===== src/rtl/instruction_fetch_pkg.sv =====
// Shared definitions for the instruction fetch stage.
//   state_e         : fetch FSM state encoding (IDLE=0, FETCH=1, HOLD=2)
//   WordW           : instruction / address width
//   DefaultResetPc  : default PC after Clr
//   align_word()    : clears address bits [1:0] to form a word address
package instruction_fetch_pkg;

  localparam int unsigned WordW = 32;
  localparam logic [WordW-1:0] DefaultResetPc = 32'h0000_0000;

  typedef enum logic [1:0] {
    StIdle  = 2'd0,
    StFetch = 2'd1,
    StHold  = 2'd2
  } state_e;

  function automatic logic [WordW-1:0] align_word(input logic [WordW-1:0] addr);
    return addr & 32'hFFFF_FFFC;
  endfunction

endpackage


===== src/rtl/instruction_fetch_pc_reg.sv =====
// Program counter register for the fetch stage.
//   Clk      : clock, rising edge
//   Clr      : asynchronous active-high clear, loads ResetPc
//   load_i   : redirect; loads word-aligned target_i (wins over inc_i)
//   target_i : redirect address, bits [1:0] ignored
//   inc_i    : advance PC by PcStep (wraps mod 2^32)
//   pc_o     : current PC
module instruction_fetch_pc_reg
  import instruction_fetch_pkg::*;
#(
  parameter logic [WordW-1:0] ResetPc = DefaultResetPc,
  parameter int unsigned      PcStep  = 4
) (
  input  logic             Clk,
  input  logic             Clr,
  input  logic             load_i,
  input  logic [WordW-1:0] target_i,
  input  logic             inc_i,
  output logic [WordW-1:0] pc_o
);

  logic [WordW-1:0] pc_q;

  always_ff @(posedge Clk or posedge Clr) begin
    if (Clr) begin
      pc_q <= ResetPc;
    end else if (load_i) begin
      pc_q <= align_word(target_i);
    end else if (inc_i) begin
      pc_q <= pc_q + WordW'(PcStep);
    end
  end

  assign pc_o = pc_q;

endmodule


===== src/rtl/instruction_fetch.sv =====
// Fetch stage feeding the ARM datapath. Owns the PC, reads instruction memory over a
// req/ack handshake and presents one instruction at a time, honouring stall and branch.
//   Clk, Clr        : clock (rising edge), asynchronous active-high reset
//   imem_req/addr   : fetch request and word address (addr = PC)
//   imem_ack/rdata  : memory read data valid / instruction word
//   stall           : datapath cannot accept the presented instruction this edge
//   branch_taken    : one-cycle redirect pulse to branch_target (bits [1:0] forced 0)
//   instr/_valid/_pc: presented instruction, live flag and its fetch address
//   fetch_count     : number of instructions accepted by the datapath (wraps)
module instruction_fetch
  import instruction_fetch_pkg::*;
#(
  parameter logic [WordW-1:0] RESET_PC = DefaultResetPc,
  parameter int unsigned      PC_STEP  = 4,
  parameter int unsigned      CNT_W    = 16
) (
  input  logic             Clk,
  input  logic             Clr,
  output logic             imem_req,
  output logic [WordW-1:0] imem_addr,
  input  logic             imem_ack,
  input  logic [WordW-1:0] imem_rdata,
  input  logic             stall,
  input  logic             branch_taken,
  input  logic [WordW-1:0] branch_target,
  output logic [WordW-1:0] instr,
  output logic             instr_valid,
  output logic [WordW-1:0] instr_pc,
  output logic [CNT_W-1:0] fetch_count
);

  state_e           state_q;
  logic [WordW-1:0] instr_q;
  logic             instr_valid_q;
  logic [WordW-1:0] instr_pc_q;
  logic [CNT_W-1:0] fetch_count_q;
  logic [WordW-1:0] pc;
  logic             load_word;
  logic             accept;

  // In HOLD the request is withheld while stalled so the held word is never overwritten.
  assign imem_req  = (state_q == StFetch) || ((state_q == StHold) && !stall);
  assign imem_addr = pc;

  // A branch on the same edge discards any returning word.
  assign load_word = imem_req && imem_ack && !branch_taken;
  assign accept    = instr_valid_q && !stall;

  instruction_fetch_pc_reg #(
    .ResetPc (RESET_PC),
    .PcStep  (PC_STEP)
  ) u_pc_reg (
    .Clk      (Clk),
    .Clr      (Clr),
    .load_i   (branch_taken),
    .target_i (branch_target),
    .inc_i    (load_word),
    .pc_o     (pc)
  );

  always_ff @(posedge Clk or posedge Clr) begin
    if (Clr) begin
      state_q       <= StIdle;
      instr_q       <= '0;
      instr_valid_q <= 1'b0;
      instr_pc_q    <= '0;
      fetch_count_q <= '0;
    end else begin
      // Counts independently of the redirect: an instruction taken on a branch edge is real.
      if (accept) begin
        fetch_count_q <= fetch_count_q + CNT_W'(1);
      end

      if (branch_taken) begin
        state_q       <= StFetch;
        instr_valid_q <= 1'b0;
      end else begin
        unique case (state_q)
          StIdle: begin
            state_q <= StFetch;
          end
          StFetch: begin
            if (load_word) begin
              instr_q       <= imem_rdata;
              instr_pc_q    <= pc;
              instr_valid_q <= 1'b1;
              state_q       <= StHold;
            end
          end
          StHold: begin
            if (!stall) begin
              if (load_word) begin
                instr_q    <= imem_rdata;
                instr_pc_q <= pc;
              end else begin
                instr_valid_q <= 1'b0;
                state_q       <= StFetch;
              end
            end
          end
          default: begin
            state_q       <= StIdle;
            instr_valid_q <= 1'b0;
          end
        endcase
      end
    end
  end

  assign instr       = instr_q;
  assign instr_valid = instr_valid_q;
  assign instr_pc    = instr_pc_q;
  assign fetch_count = fetch_count_q;

endmodule


===== config.mk =====
export PLATFORM = ihp-sg13g2
export DESIGN_NAME = instruction_fetch
export DESIGN_NICKNAME = d
export VERILOG_FILES = /design/src/rtl/instruction_fetch_pkg.sv /design/src/rtl/instruction_fetch_pc_reg.sv /design/src/rtl/instruction_fetch.sv
export SDC_FILE = /design/constraint.sdc
export NUM_CORES = 1
export LEC_CHECK = 0
export ABC_AREA = 1
export BUFFER_PORTS_ARGS = -buffer_cell sg13g2_buf_2
export CORE_MARGIN = 20
export CORE_UTILIZATION = 40
export CTS_CLUSTER_DIAMETER = 50
export DETAILED_ROUTE_END_ITERATION = 8
export HOLD_SLACK_MARGIN = 0.12
export PLACE_DENSITY = 0.63
export REMOVE_ABC_BUFFERS = 1
export SYNTH_ARGS = -nofsm -noshare
export SYNTH_HDL_FRONTEND = slang
export SYNTH_HIERARCHICAL = 1
export SYNTH_SLANG_ARGS = --single-unit

===== constraint.sdc =====
create_clock -name Clk -period 2.8 [get_ports Clk]
set_input_delay 0.14 -clock Clk [delete_from_list [all_inputs] [get_ports Clk]]
set_output_delay 0.14 -clock Clk [all_outputs]
set_load 0.01 [all_outputs]

===== ihp-sg13g2_excerpts/config.mk =====
# Excerpt of ihp-sg13g2/config.mk
# The design's config.mk overrides what is set with ?=.
export DONT_USE_CELLS += \
sg13g2_lgcp_1 \
sg13g2_sighold \
sg13g2_slgcp_1 \
sg13g2_dfrbp_2
export MIN_ROUTING_LAYER    ?= Metal2
export MAX_ROUTING_LAYER    ?= Metal5

===== ihp-sg13g2_excerpts/tech.lef =====
# Excerpt of ihp-sg13g2/lef/sg13g2_tech.lef
LAYER Metal1
  TYPE ROUTING ;
  DIRECTION HORIZONTAL ;
  PITCH 0.42 ;
  WIDTH 0.16 ;
END Metal1
LAYER Metal2
  TYPE ROUTING ;
  DIRECTION VERTICAL ;
  PITCH 0.48 ;
  WIDTH 0.20 ;
END Metal2
LAYER Metal3
  TYPE ROUTING ;
  DIRECTION HORIZONTAL ;
  PITCH 0.42 ;
  WIDTH 0.20 ;
END Metal3
LAYER Metal4
  TYPE ROUTING ;
  DIRECTION VERTICAL ;
  PITCH 0.48 ;
  WIDTH 0.20 ;
END Metal4
LAYER Metal5
  TYPE ROUTING ;
  DIRECTION HORIZONTAL ;
  PITCH 0.42 ;
  WIDTH 0.20 ;
END Metal5
# Excerpt of ihp-sg13g2/lef/sg13g2_stdcell.lef
SITE CoreSite
  CLASS CORE ;
  SIZE 0.48 BY 3.78 ;
END CoreSite

===== ihp-sg13g2_excerpts/setRC.tcl =====
# Excerpt of ihp-sg13g2/setRC.tcl
# kohm/um and pF/um, for estimates until the routed wires are extracted.
set_layer_rc -layer Metal2 -resistance 2.53519E-03 -capacitance 1.69121E-04
set_layer_rc -layer Metal3 -resistance 1.54329E-03 -capacitance 1.82832E-04
set_layer_rc -layer Metal4 -resistance 6.31424E-04 -capacitance 1.66454E-04
set_layer_rc -layer Metal5 -resistance 6.84051E-04 -capacitance 8.57431E-05
set_wire_rc -signal -resistance 2.07259E-03 -capacitance 1.73072E-04
set_wire_rc -clock -resistance 2.48603E-03 -capacitance 1.44812E-04

===== ihp-sg13g2_excerpts/cells.lib =====
/* An excerpt, not the whole library; the values are those that the flow read. It holds, for a
   selection of cell families, the type with the most instances after synthesis of the first run. It
   also covers part of the worst setup path after synthesis of the first run. Delay tables are given
   for some arcs of that path. The other tables are samples, cut to their first index points. Other
   cells, attributes and tables are omitted. */
/* ihp-sg13g2/lib/sg13g2_stdcell_typ_1p20V_25C.lib */
library (sg13g2_stdcell_typ_1p20V_25C) {
  delay_model : table_lookup;
  capacitive_load_unit (1,pf);
  leakage_power_unit : "1pW";
  time_unit : "1ns";
  voltage_unit : "1V";
  nom_temperature : 25;
  nom_voltage : 1.2;
  operating_conditions (sg13g2_stdcell_typ_1p20V_25C) {
    process : 1;
    temperature : 25;
    voltage : 1.2;
  }
  power_lut_template (POWER_7x7ds1) {
    variable_1 : input_transition_time;
    variable_2 : total_output_net_capacitance;
  }
  lu_table_template (TIMING_DELAY_7x7ds1) {
    variable_1 : input_net_transition;
    variable_2 : total_output_net_capacitance;
  }
  power_lut_template (passive_POWER_7x1ds1) {
    variable_1 : input_transition_time;
  }
  cell (sg13g2_a22oi_1) {
    area : 10.8486;
    cell_leakage_power : 138.865;
    pin (Y) {
      direction : "output";
      function : "!((A1*A2)+(B1*B2))";
    }
    pin (A1) {
      direction : "input";
      capacitance : 0.00310361;
    }
    pin (A2) {
      direction : "input";
      capacitance : 0.00309569;
    }
    pin (B1) {
      direction : "input";
      capacitance : 0.00303787;
    }
    pin (B2) {
      direction : "input";
      capacitance : 0.00301539;
    }
  }
  cell (sg13g2_dfrbpq_1) {
    area : 48.9888;
    cell_leakage_power : 510.516;
    pin (Q) {
      direction : "output";
      function : "IQ";
      timing () {
        related_pin : "CLK";
        timing_sense : non_unate;
        timing_type : rising_edge;
        cell_rise (TIMING_DELAY_7x7ds1) {
          index_1 ("0.0186, 0.0966, 0.174, 0.3294, 0.6408, 1.263, 2.5074");
          index_2 ("0.001, 0.0234, 0.039, 0.0648, 0.108, 0.18, 0.3");
          values ( \
            "0.156312, 0.221556, 0.264872, 0.336742, 0.456284, 0.655461, 0.98727", \
            "0.193883, 0.259702, 0.303134, 0.374646, 0.494267, 0.693571, 1.02603", \
            "0.219552, 0.28525, 0.328671, 0.400172, 0.519756, 0.718981, 1.05283", \
            "0.258003, 0.323679, 0.367198, 0.438686, 0.558207, 0.75734, 1.0894", \
            "0.313349, 0.378983, 0.422406, 0.494019, 0.613563, 0.812697, 1.14462", \
            "0.389671, 0.455303, 0.498808, 0.570266, 0.689911, 0.889149, 1.22102", \
            "0.492522, 0.55849, 0.601935, 0.673454, 0.793027, 0.992345, 1.32417" \
          );
        }
      }
    }
    pin (CLK) {
      direction : "input";
      capacitance : 0.00276968;
      internal_power () {
        rise_power (passive_POWER_7x1ds1) {
          index_1 ("0.0186, 0.0966");
          values ( \
            "0.0110468, 0.0106605" \
          );
        }
      }
    }
    pin (D) {
      direction : "input";
      capacitance : 0.00141962;
    }
    pin (RESET_B) {
      direction : "input";
      capacitance : 0.00508666;
    }
    ff (IQ,IQN) {
      clear : "RESET_B'";
      clocked_on : "CLK";
      next_state : "D";
    }
  }
  cell (sg13g2_mux2_1) {
    area : 18.144;
    cell_leakage_power : 246.339;
    pin (X) {
      direction : "output";
      function : "(!S*A0)+(S*A1)";
      internal_power () {
        related_pin : "S";
        rise_power (POWER_7x7ds1) {
          index_1 ("0.0186, 0.0966, 0.174");
          index_2 ("0.001, 0.0234, 0.039");
          values ( \
            "0.00907677, 0.00945737, 0.00948487", \
            "0.00898543, 0.00934673, 0.00940513", \
            "0.00895423, 0.00924473, 0.00930633" \
          );
        }
      }
    }
    pin (A0) {
      direction : "input";
      capacitance : 0.00278055;
    }
    pin (A1) {
      direction : "input";
      capacitance : 0.00288461;
    }
    pin (S) {
      direction : "input";
      capacitance : 0.00505031;
    }
  }
  cell (sg13g2_nand2_1) {
    area : 7.2576;
    cell_leakage_power : 81.2456;
    pin (Y) {
      direction : "output";
      function : "!(A*B)";
    }
    pin (A) {
      direction : "input";
      capacitance : 0.00288593;
    }
    pin (B) {
      direction : "input";
      capacitance : 0.00297812;
    }
  }
  cell (sg13g2_nand3_1) {
    area : 9.072;
    pin (Y) {
      direction : "output";
      function : "!(A*B*C)";
      timing () {
        related_pin : "A";
        timing_sense : negative_unate;
        timing_type : combinational;
        cell_fall (TIMING_DELAY_7x7ds1) {
          index_1 ("0.0186, 0.0966, 0.174, 0.3294, 0.6408, 1.263, 2.5074");
          index_2 ("0.001, 0.0234, 0.039, 0.0648, 0.108, 0.18, 0.3");
          values ( \
            "0.0439296, 0.180243, 0.273306, 0.426913, 0.684112, 1.11264, 1.82685", \
            "0.0694206, 0.217081, 0.310674, 0.464647, 0.722055, 1.15111, 1.86538", \
            "0.0856332, 0.252329, 0.347774, 0.502035, 0.759518, 1.18809, 1.90242", \
            "0.108146, 0.311207, 0.416124, 0.575859, 0.834069, 1.2623, 1.97746", \
            "0.140848, 0.401689, 0.527262, 0.708536, 0.98259, 1.41476, 2.12781", \
            "0.187646, 0.531913, 0.692326, 0.915855, 1.23504, 1.70455, 2.43509", \
            "0.254861, 0.712685, 0.926169, 1.21319, 1.61689, 2.17871, 2.99382" \
          );
        }
      }
    }
    pin (A) {
      direction : "input";
      capacitance : 0.00287977;
    }
    pin (B) {
      direction : "input";
      capacitance : 0.00300949;
    }
    pin (C) {
      direction : "input";
      capacitance : 0.00297917;
    }
  }
}

# The excerpt's cells in the synthesized netlist of the first run
# synth_cell_usage
cell_type	n	total_area_um2
dfrbpq_1	113	5535.7
mux2_1	64	1161.2
nand2_1	45	326.6
a22oi_1	27	292.9
nand3_1	12	108.9
other types (22)	155	1605.7
all cells	416	9031.1

# Cell delays on the worst setup path before layout of the first run
# OpenSTA, ideal clock, no wires.
# synth_launch
kind	register -> register
launch_clk_at_ns	0.0000
# synth_arcs
cell_type	pins	edge_in_out	in_slew_ns	fanout	load_pF	cell_delay_ns
dfrbpq_1	CLK->Q	rise->rise	0.0000	7	0.0282	0.2258
nand3_1	C->Y	rise->fall	0.1224	3	0.0136	0.1697
nor3_2	C->Y	fall->rise	0.1435	4	0.0132	0.1376
nand4_1	A->Y	rise->fall	0.1335	3	0.0136	0.2010
nor3_2	C->Y	fall->rise	0.1927	4	0.0111	0.1377
nand4_1	A->Y	rise->fall	0.1283	4	0.0165	0.2236
nor3_2	C->Y	fall->rise	0.2199	4	0.0111	0.1427
nand4_1	A->Y	rise->fall	0.1320	4	0.0165	0.2250
nor3_2	C->Y	fall->rise	0.2204	4	0.0111	0.1428
nand4_1	A->Y	rise->fall	0.1321	4	0.0162	0.2223
nor3_2	C->Y	fall->rise	0.2174	7	0.0220	0.1998
nand3_1	A->Y	rise->fall	0.1939	1	0.0029	0.1031
nand2b_1	B->Y	fall->rise	0.0785	1	0.0029	0.0529
nand3_1	A->Y	rise->fall	0.0387	1	0.0028	0.0620
nand2_1	A->Y	fall->rise	0.0520	1	0.0014	0.0330
# synth_capture
t_arrival_ns	2.2790
t_required_ns	2.6814
path_slack_ns	0.4024

==> flow_summary_export.csv, run 1 <==
group,metric,value,unit
status,status,"finished with violations",
status,violations,"max-fanout violations",
routing,routed_wl,22.7,mm
timing,fmax,393,MHz
floorplanning,coreArea,22100,um^2
global_routing,gr-total-overflow,0,
worst_hold_path,hold_path_depth,4,
layout,area_growth,48.5,%
worst_setup_path,required,3.04,ns
worst_setup_path,criticalPathCategory,"flop to flop",
worst_hold_path,hold_class,"input port to flop",
yosys,synth_seq_cells,113,
floorplanning,die-width,190,um
routing,first_pass_iters,4,
worst_setup_path,r2r-end,"u_pc_reg/pc_o[31]$_DFFE_PP0P_",
worst_hold_path,hold_start,"branch_taken",
placement,numPortBuffers,178,
clock_network,clock_latency,0.36,ns
worst_setup_path,end_kind,"flop",
layout,final_common_cell,"buf_2",
global_routing,grt_max_degree,17,
timing,slew_headroom,87.3,%
placement,placedInstanceArea,10700,um^2
worst_setup_path,rrSetupSlack,0.25,ns
layout,fin_cells,752,
yosys,syn_inst,416,
worst_setup_path,rr_worst_depth,16,
routing,drt_iter0_drc,179,
routing,drc,0,
worst_hold_path,hold_end,"u_pc_reg/pc_o[11]$_DFFE_PP0P_",
timing,setup-violations-final,0,
routing,num_vias,4203,
yosys,synth_seq_area_share,61.3,%
floorplanning,rows,39,
yosys,syn_area,9030,um^2
yosys,synth_cell_types,27,
timing,period_share,91.0,%
timing,tightest_slew,0.320,ns
global_routing,antenna_found_initial,0,
timing,hold_violations,0,
placement,dp_hpwl,15.7,mm
global_routing,grt.total_usage,8.37,%
layout,drive_gt1_share,31.9,%
clock_network,clockBufferDepth,3,
timing,drv_fanout,1,
layout,mostFrequentLayoutCells,"buf_2 (180), dfrbpq_1 (113), dlygate4sd3_1 (66), mux2_1 (64), nand2_1 (45)",
routing,wire_per_inst,30.2,um
floorplanning,ios,183,
clock_network,cts-resized-gates,0,
global_routing,grt_pass1_wl,33.9,mm
timing,fin_ws,0.253,ns
floorplanning,die_y,190,um
placement,place_inst,616,
floorplanning,die_area,36200,um^2
worst_setup_path,cp-start-kind,"flop",
worst_setup_path,r2r_start,"u_pc_reg/pc_o[2]$_DFFE_PP0P_",
power,p_total,5.91,mW
routing,ant_nets,0,
global_routing,grt_pass1_vias,4555,
worst_setup_path,critPathMaxFanout,7,
routing,vias_per_cell,5.59,
layout,final_nets,808,
clock_network,cts_tree,"done",
clock_network,cts_buffers,49,
clock_network,clk_pin_slew,0.02,ns
power,ir_drop,0.00627,V
run,maxCapViolations,0,
placement,post-place-ws,0.0192,ns
clock_network,htreeDepth,5,
power,power_density,440,nW/um^2
yosys,synth-warning-count,4,
layout,insertedDiodeCount,0,
timing,finClkSkew,0.00616,ns
yosys,synth_area_per_cell,21.7,um^2
clock_network,clockRootBuffer,"buf_8",
layout,final_cell_area,13400,um^2
timing,min_period,2.55,ns
layout,finish.utilization,60.7,%
floorplanning,start_util,40.9,%
placement,place.gp.congestion,0.587,
clock_network,numClockSinks,113,
power,p_leak,675,nW
worst_setup_path,arrival,2.79,ns
timing,slew_violations,0,
floorplanning,nWellTaps,0,
## how the worst max path moves through the flow
stage	slack, ns	startpoint	to
after floorplan	0.17	state_q[1]$_DFFE_PP0P_	u_pc_reg/pc_o[2]$_DFFE_PP0P_
after global placement	0.16	u_pc_reg/pc_o[2]$_DFFE_PP0P_	u_pc_reg/pc_o[31]$_DFFE_PP0P_
after detailed placement	0.02	u_pc_reg/pc_o[2]$_DFFE_PP0P_	u_pc_reg/pc_o[31]$_DFFE_PP0P_
after CTS	0.008	u_pc_reg/pc_o[2]$_DFFE_PP0P_	u_pc_reg/pc_o[31]$_DFFE_PP0P_
after global routing	-0.04	u_pc_reg/pc_o[2]$_DFFE_PP0P_	u_pc_reg/pc_o[31]$_DFFE_PP0P_
final	0.25	u_pc_reg/pc_o[2]$_DFFE_PP0P_	u_pc_reg/pc_o[31]$_DFFE_PP0P_
## logic make-up after synthesis
group           count (synthesis)  share of synthesized area [%]
mux                            64                           12.9
compound gates                 59                           6.56
flops                         113                           61.3
buf+inv                        42                           4.14
other cells                     1                         0.0804
simple gates                  110                           10.7
xor+xnor                       27                           4.34
## per-stage QoR
step,hold WS (ns),TNS [ns]
after floorplan,0.222,0
after global placement,0.285,0
after detailed placement,0.284,0
after CTS,0.161,0
after global routing,0.185,-0.0656
final,0.171,0
## area by class of cell
class                      instances  area [um^2]
clock inverter                    15         81.6
clock buffer                      49         1500
fill                            1052         8670
tie                                2         14.5
inverter                          24          136
timing repair buffer             289         3020
multi-input combinational        260         3120
sequential                       113         5540
## worst max-delay path, stage by stage (launching register included)
cell and delay [ns]:
dfrbpq_1 0.24, nand3_1 0.19, nor3_2 0.17, nand4_1 0.23
nor3_2 0.16, nand4_1 0.12, buf_2 0.12, nor3_2 0.11
nand4_1 0.20, nor3_2 0.15, nand4_1 0.13, buf_2 0.13
nor3_2 0.19, nand3_1 0.11, nand2b_1 0.06, nand3_1 0.07
nand2_1 0.04
## metal layers
layer / share of wire, % / vias up / track usage [%] / wire, um
Metal2: 53 / 1951 / 20.7 / 11900
Metal3: 46 / 59 / 13.6 / 10600
Metal5: 0 / - / 0 / 0
Metal1: - / 2193 / - / -
Metal4: 1.0 / 0 / 0 / 229
## cell usage after synthesis
cell type | instances | share of area, %
nand4_1 | 6 | 0.72
nand2_2 | 1 | 0.12
inv_1 | 23 | 1.4
nand3_1 | 12 | 1.2
nor3_1 | 2 | 0.20
a221oi_1 | 1 | 0.16
nor2_2 | 3 | 0.36
buf_2 | 1 | 0.10
buf_8 | 6 | 1.6
xnor2_1 | 18 | 2.9
nand3b_1 | 6 | 0.84
a22oi_1 | 27 | 3.2
nor3_2 | 6 | 1.1
inv_4 | 1 | 0.12
o21ai_1 | 26 | 2.6
nor2b_1 | 9 | 0.90
mux2_1 | 64 | 13
buf_4 | 1 | 0.16
nand2_1 | 45 | 3.6
xor2_1 | 9 | 1.4
a21oi_1 | 4 | 0.40
tielo | 1 | 0.080
buf_1 | 10 | 0.80
nor2_1 | 17 | 1.4
dfrbpq_1 | 113 | 61
nand2b_1 | 3 | 0.30
a21o_1 | 1 | 0.14
## where the power goes
group	internal [mW]	switching, mW	total [mW]
clock network	1.71	0.674	2.38
logic	0.425	0.339	0.764
registers	2.61	0.151	2.76
## state kept, by name (all words and copies together) (netlist names)
signal         flops
instr             32
state_q            2
u_pc_reg/pc_o     30
instr_pc          32
instr_valid        1
fetch_count       16
## what timing repair did
item,CTS,global route
hold endpoints to repair,70,0
setup buffers,0,6
endpoints found under the setup margin,0,6
hold buffers,66,0
(Power assumes the default switching activity.)
==> run 2: changes to the inputs <==
--- a/config.mk
+++ b/config.mk
@@ -6,7 +6,7 @@
 export NUM_CORES = 1
 export LEC_CHECK = 0
 export ABC_AREA = 1
-export BUFFER_PORTS_ARGS = -buffer_cell sg13g2_buf_2
+export BUFFER_PORTS_ARGS = -buffer_cell sg13g2_buf_1
 export CORE_MARGIN = 20
 export CORE_UTILIZATION = 40
 export CTS_CLUSTER_DIAMETER = 50
==> flow_summary_export.csv, run 2 (synthesized netlist as in run 1, its figures left out) <==
group,metric,value,unit
timing,drv_fanout,1,
placement,post-place-ws,0.0578,ns
placement,dp_hpwl,15.7,mm
power,ir_drop,0.00435,V
floorplanning,ios,183,
timing,tightest_slew,0.318,ns
floorplanning,coreArea,22100,um^2
floorplanning,die_area,36200,um^2
worst_hold_path,hold_class,"input port to flop",
timing,period_share,90.8,%
global_routing,grt_max_degree,17,
clock_network,clockBufferDepth,3,
status,violations,"max-fanout violations",
run,maxCapViolations,0,
worst_setup_path,critPathMostFrequentCell,"nor3_2",
floorplanning,die_y,190,um
timing,hold_violations,0,
global_routing,grt_pass1_wl,33.9,mm
routing,drt_iter0_drc,183,
floorplanning,nWellTaps,0,
placement,numPortBuffers,178,
routing,num_vias,4279,
status,status,"finished with violations",
worst_setup_path,cp_cell_sequence,"nand3_1 > buf_2 > nor3_2 > nand4_1 > buf_2 > nor3_2 > nand4_1 > buf_2 > nor3_2 > nand4_1 > nor3_2 > nand4_1 > buf_2 > nor3_2 > nand3_1 > nand2b_1 > nand3_1 > nand2_1",
clock_network,clockRootBuffer,"buf_8",
layout,final_common_cell,"buf_1",
power,p_total,5.83,mW
worst_setup_path,cp_slowest_cell,"dfrbpq_1",
global_routing,gr-total-overflow,0,
layout,final_cell_area,13200,um^2
layout,insertedDiodeCount,0,
worst_setup_path,required,3.04,ns
worst_setup_path,cp-start-kind,"flop",
routing,routed_wl,22.3,mm
timing,fin_ws,0.258,ns
routing,ant_nets,0,
timing,min_period,2.54,ns
layout,area_growth,45.6,%
timing,slew_violations,0,
global_routing,grt.total_usage,8.32,%
routing,drc,0,
layout,finish.utilization,59.6,%
clock_network,numClockSinks,113,
global_routing,grt_pass1_vias,4550,
placement,placedInstanceArea,10400,um^2
floorplanning,die-width,190,um
clock_network,htreeDepth,5,
layout,mostFrequentLayoutCells,"buf_1 (223), dfrbpq_1 (113), dlygate4sd3_1 (68), mux2_1 (64), nand2_1 (45)",
placement,place_inst,616,
clock_network,cts_buffers,49,
layout,fin_cells,758,
layout,nFillCells,1050,
routing,wire_per_inst,29.5,um
power,power_density,443,nW/um^2
clock_network,clock_latency,0.37,ns
worst_setup_path,critPathMaxFanout,7,
worst_setup_path,slowest_delay,0.24,ns
timing,setup-violations-final,0,
placement,place.gp.congestion,0.588,
power,p_leak,681,nW
worst_setup_path,arrival,2.79,ns
layout,drive_gt1_share,8.44,%
timing,finClkSkew,0.00766,ns
worst_setup_path,end_kind,"flop",
timing,slew_headroom,87.3,%
timing,fmax,393,MHz
routing,first_pass_iters,4,
floorplanning,rows,39,
layout,final_nets,814,
routing,vias_per_cell,5.65,
worst_setup_path,critical_path.top_delay_family,"simple AND/OR/NAND/NOR gates",
clock_network,cts_tree,"done",
worst_setup_path,criticalPathCategory,"flop to flop",
worst_setup_path,cp_num_buf_inv,4,
clock_network,cts-resized-gates,0,
global_routing,antenna_found_initial,0,
clock_network,clk_pin_slew,0.02,ns
floorplanning,start_util,40.9,%
[run 2: power by group]
part           total [mW]  switching, mW  internal, mW
Sequential           2.76          0.150          2.61
Clock                2.38          0.674          1.71
Combinational       0.688          0.335         0.353
Total                5.83           1.16          4.67
[run 2: worst reg2reg max path, delay by kind of cell (launching register included)]
kind,cells,stage delay (ns)
AND/OR/NAND/NOR,14,1.73
buffers and inverters,4,0.44
flip-flops,1,0.24
[run 2: cell type report]
class / count / area, um^2 / share of cell area [%]
Sequential cell: 113 / 5540 / 42.1
Clock buffer: 49 / 1500 / 11.4
Timing Repair Buffer: 295 / 2770 / 21.0
Tie cell: 2 / 14.5 / 0.110
Multi-Input combinational cell: 260 / 3120 / 23.7
Clock inverter: 15 / 81.6 / 0.621
Inverter: 24 / 136 / 1.03
[run 2: final timing paths]
| path | start | to | slack [ns] | cells after the start |
|---|---|---|---|---|
| min in group asynchronous | Clr | u_pc_reg/pc_o[29]$_DFFE_PP0P_ | 0.44 | 3 |
| max | u_pc_reg/pc_o[2]$_DFFE_PP0P_ | u_pc_reg/pc_o[31]$_DFFE_PP0P_ | 0.26 | 18 |
| max reg2reg | u_pc_reg/pc_o[2]$_DFFE_PP0P_ | u_pc_reg/pc_o[31]$_DFFE_PP0P_ | 0.26 | 18 |
| min reg2reg | fetch_count[10]$_DFFE_PP0P_ | fetch_count[10]$_DFFE_PP0P_ | 0.29 | 1 |
| max in group asynchronous | Clr | instr_pc[9]$_DFFE_PP0P_ | 1.40 | 6 |
| min | branch_taken | instr[13]$_DFFE_PP0P_ | 0.26 | 3 |
[run 2: per-layer routing]
layer   GRT usage, %  wire [um]
Metal5             0          0
Metal4             0        154
Metal3          13.5      10400
Metal2          20.5      11800
[run 2: repair_timing]
item / 4_1_cts / 5_1_grt
hold endpoints to repair: 75 / 0
hold buffers: 68 / 0
setup buffers: 0 / 10
setup endpoints to repair: 0 / 7
[run 2: metrics by stage]
| step | TNS (ns) | hold WS, ns |
|---|---|---|
| after floorplan | 0 | 0.222 |
| after global placement | 0 | 0.281 |
| after detailed placement | 0 | 0.287 |
| after CTS | 0 | 0.258 |
| after global routing | -0.000802 | 0.287 |
| final | 0 | 0.259 |
==> run 3: changes to the inputs <==
--- a/config.mk
+++ b/config.mk
@@ -10,6 +10,7 @@
 export CORE_MARGIN = 20
 export CORE_UTILIZATION = 40
 export CTS_CLUSTER_DIAMETER = 50
+export CTS_CLUSTER_SIZE = 5
 export DETAILED_ROUTE_END_ITERATION = 8
 export HOLD_SLACK_MARGIN = 0.12
 export PLACE_DENSITY = 0.63
==> constraint.sdc (replaced) <==
create_clock -name Clk -period 2.85 [get_ports Clk]
set_input_delay 0.1425 -clock Clk [delete_from_list [all_inputs] [get_ports Clk]]
set_output_delay 0.1425 -clock Clk [all_outputs]
set_load 0.01 [all_outputs]
==> flow_summary_export.csv, run 3 (synthesized netlist as in run 1, its figures left out) <==
group,metric,value,unit
timing,fin_setup_tns,0,ns
layout,final_common_cell,"buf_1",
floorplanning,die-width,190,um
clock_network,cts-resized-gates,0,
worst_setup_path,cp_cell_sequence,"nand3_1 > nor3_2 > nand4_1 > nor3_2 > nand4_1 > nor3_2 > nand4_1 > nor3_2 > nand4_1 > buf_2 > nor3_2 > buf_8 > nand2_1 > nand2_1 > nand3_1 > nand2_1",
timing,slew_headroom,87.5,%
global_routing,gr-total-overflow,0,
layout,regArea,5540,um^2
placement,dp_hpwl,15.7,mm
worst_hold_path,hold_end,"u_pc_reg/pc_o[24]$_DFFE_PP0P_",
power,power_density,437,nW/um^2
worst_setup_path,end_kind,"flop",
global_routing,grt_pass1_vias,4480,
floorplanning,die_area,36200,um^2
global_routing,grt_max_degree,17,
layout,final_nets,805,
worst_setup_path,r2r_start,"u_pc_reg/pc_o[2]$_DFFE_PP0P_",
layout,area_growth,44.7,%
worst_setup_path,rrSetupSlack,0.24,ns
power,ir_drop,0.00720,V
clock_network,numClockSinks,113,
layout,drive_gt1_share,8.28,%
global_routing,grt.total_usage,8.10,%
clock_network,clock_latency,0.37,ns
worst_setup_path,rr_worst_depth,16,
global_routing,grt_pass1_wl,33.1,mm
worst_setup_path,critPathMaxFanout,7,
timing,drv_fanout,1,
layout,nFillCells,1063,
routing,drc,0,
worst_hold_path,hold_class,"input port to flop",
timing,hold_violations,0,
worst_setup_path,required,3.09,ns
layout,multi_input_area,3120,um^2
routing,first_pass_iters,4,
floorplanning,coreArea,22100,um^2
floorplanning,die_y,190,um
routing,ant_nets,0,
layout,insertedDiodeCount,0,
placement,numPortBuffers,178,
global_routing,antenna_found_initial,0,
clock_network,clk_pin_slew,0.02,ns
status,violations,"max-fanout violations",
floorplanning,start_util,40.9,%
placement,place.gp.congestion,0.589,
timing,fin_ws,0.244,ns
routing,vias_per_cell,5.73,
clock_network,cts_tree,"done",
power,p_total,5.71,mW
timing,period_share,91.5,%
worst_setup_path,slowest_delay,0.25,ns
timing,min_period,2.61,ns
layout,mostFrequentLayoutCells,"buf_1 (219), dfrbpq_1 (113), dlygate4sd3_1 (65), mux2_1 (64), nand2_1 (45)",
placement,post-place-ws,0.0658,ns
worst_setup_path,r2r-end,"u_pc_reg/pc_o[29]$_DFFE_PP0P_",
timing,finClkSkew,0.0164,ns
timing,fmax,384,MHz
floorplanning,rows,39,
timing,setup-violations-final,0,
timing,tightest_slew,0.313,ns
routing,drt_iter0_drc,154,
timing,slew_violations,0,
routing,num_vias,4289,
run,maxCapViolations,0,
worst_hold_path,hold_path_depth,3,
worst_setup_path,cp_slowest_cell,"nand4_1",
worst_setup_path,arrival,2.84,ns
clock_network,htreeDepth,5,
status,status,"finished with violations",
power,p_leak,684,nW
routing,routed_wl,22.0,mm
worst_setup_path,critPathMostFrequentCell,"nor3_2",
worst_hold_path,hold_start,"branch_taken",
clock_network,clockBufferDepth,3,
worst_setup_path,cp-start-kind,"flop",
clock_network,clockRootBuffer,"buf_8",
floorplanning,nWellTaps,0,
routing,wire_per_inst,29.4,um
clock_network,cts_buffers,49,
timing,whs,0.133,ns
worst_setup_path,criticalPathCategory,"flop to flop",
floorplanning,ios,183,
-- run 3: changes by cell type in the layout (fill, tap and decap cells not counted), sizes merged --
cell	previous run	this run
buf	276	270
dlygate4sd3	68	65
-- run 3: worst max path at each step --
stage                                 start                             to  slack (ns)  depth (start not counted)
2_1_floorplan        state_q[1]$_DFFE_PP0P_   u_pc_reg/pc_o[2]$_DFFE_PP0P_        0.22                         10
3_3_place_gp   u_pc_reg/pc_o[2]$_DFFE_PP0P_  u_pc_reg/pc_o[31]$_DFFE_PP0P_        0.19                         14
3_5_place_dp   u_pc_reg/pc_o[2]$_DFFE_PP0P_  u_pc_reg/pc_o[31]$_DFFE_PP0P_        0.07                         14
4_1_cts        u_pc_reg/pc_o[2]$_DFFE_PP0P_  u_pc_reg/pc_o[31]$_DFFE_PP0P_        0.06                         14
5_1_grt        u_pc_reg/pc_o[2]$_DFFE_PP0P_  u_pc_reg/pc_o[29]$_DFFE_PP0P_       -0.03                         16
6_report       u_pc_reg/pc_o[2]$_DFFE_PP0P_  u_pc_reg/pc_o[29]$_DFFE_PP0P_        0.24                         16
-- run 3: layout make-up --
class	instances	area share (%)
Multi-Input combinational cell	260	23.8
Sequential cell	113	42.4
Clock buffer	49	11.5
Clock inverter	15	0.625
Inverter	24	1.04
Timing Repair Buffer	286	20.5
Tie cell	2	0.111
-- run 3: worst max-delay path, delay by kind of cell (launching register included) --
family | cells | cell delay [ns]
and+or+nand+nor | 14 | 2.01
DFF | 1 | 0.24
buffers and inverters | 2 | 0.23
-- run 3: power by group --
| group | switching [mW] | internal, mW |
|---|---|---|
| clock network | 0.649 | 1.68 |
| logic | 0.330 | 0.342 |
| registers | 0.146 | 2.56 |
-- run 3: timing repair --
item                                    CTS  global route
endpoints found under the setup margin    0             6
hold buffers                             65             0
hold endpoints to repair                 72             0
setup buffers                             0             4
-- run 3: per-stage QoR --
step                      cell area (um^2)  std cells  util, %
after floorplan                       8800        399        -
after detailed placement             10400        616     47.0
final                                13100        749     59.2
after global placement               10400        616     47.0
after global routing                 13100        749     59.2
after CTS                            13000        745     59.0
-- run 3: metal layers --
metal	wire length (um)	vias to the layer above	share of wire (%)	track usage, %
Metal1	-	2181	-	-
Metal2	11200	2020	51	19.8
Metal3	10400	86	47	13.3
Metal4	454	2	2.1	0
Metal5	5	-	0.023	0
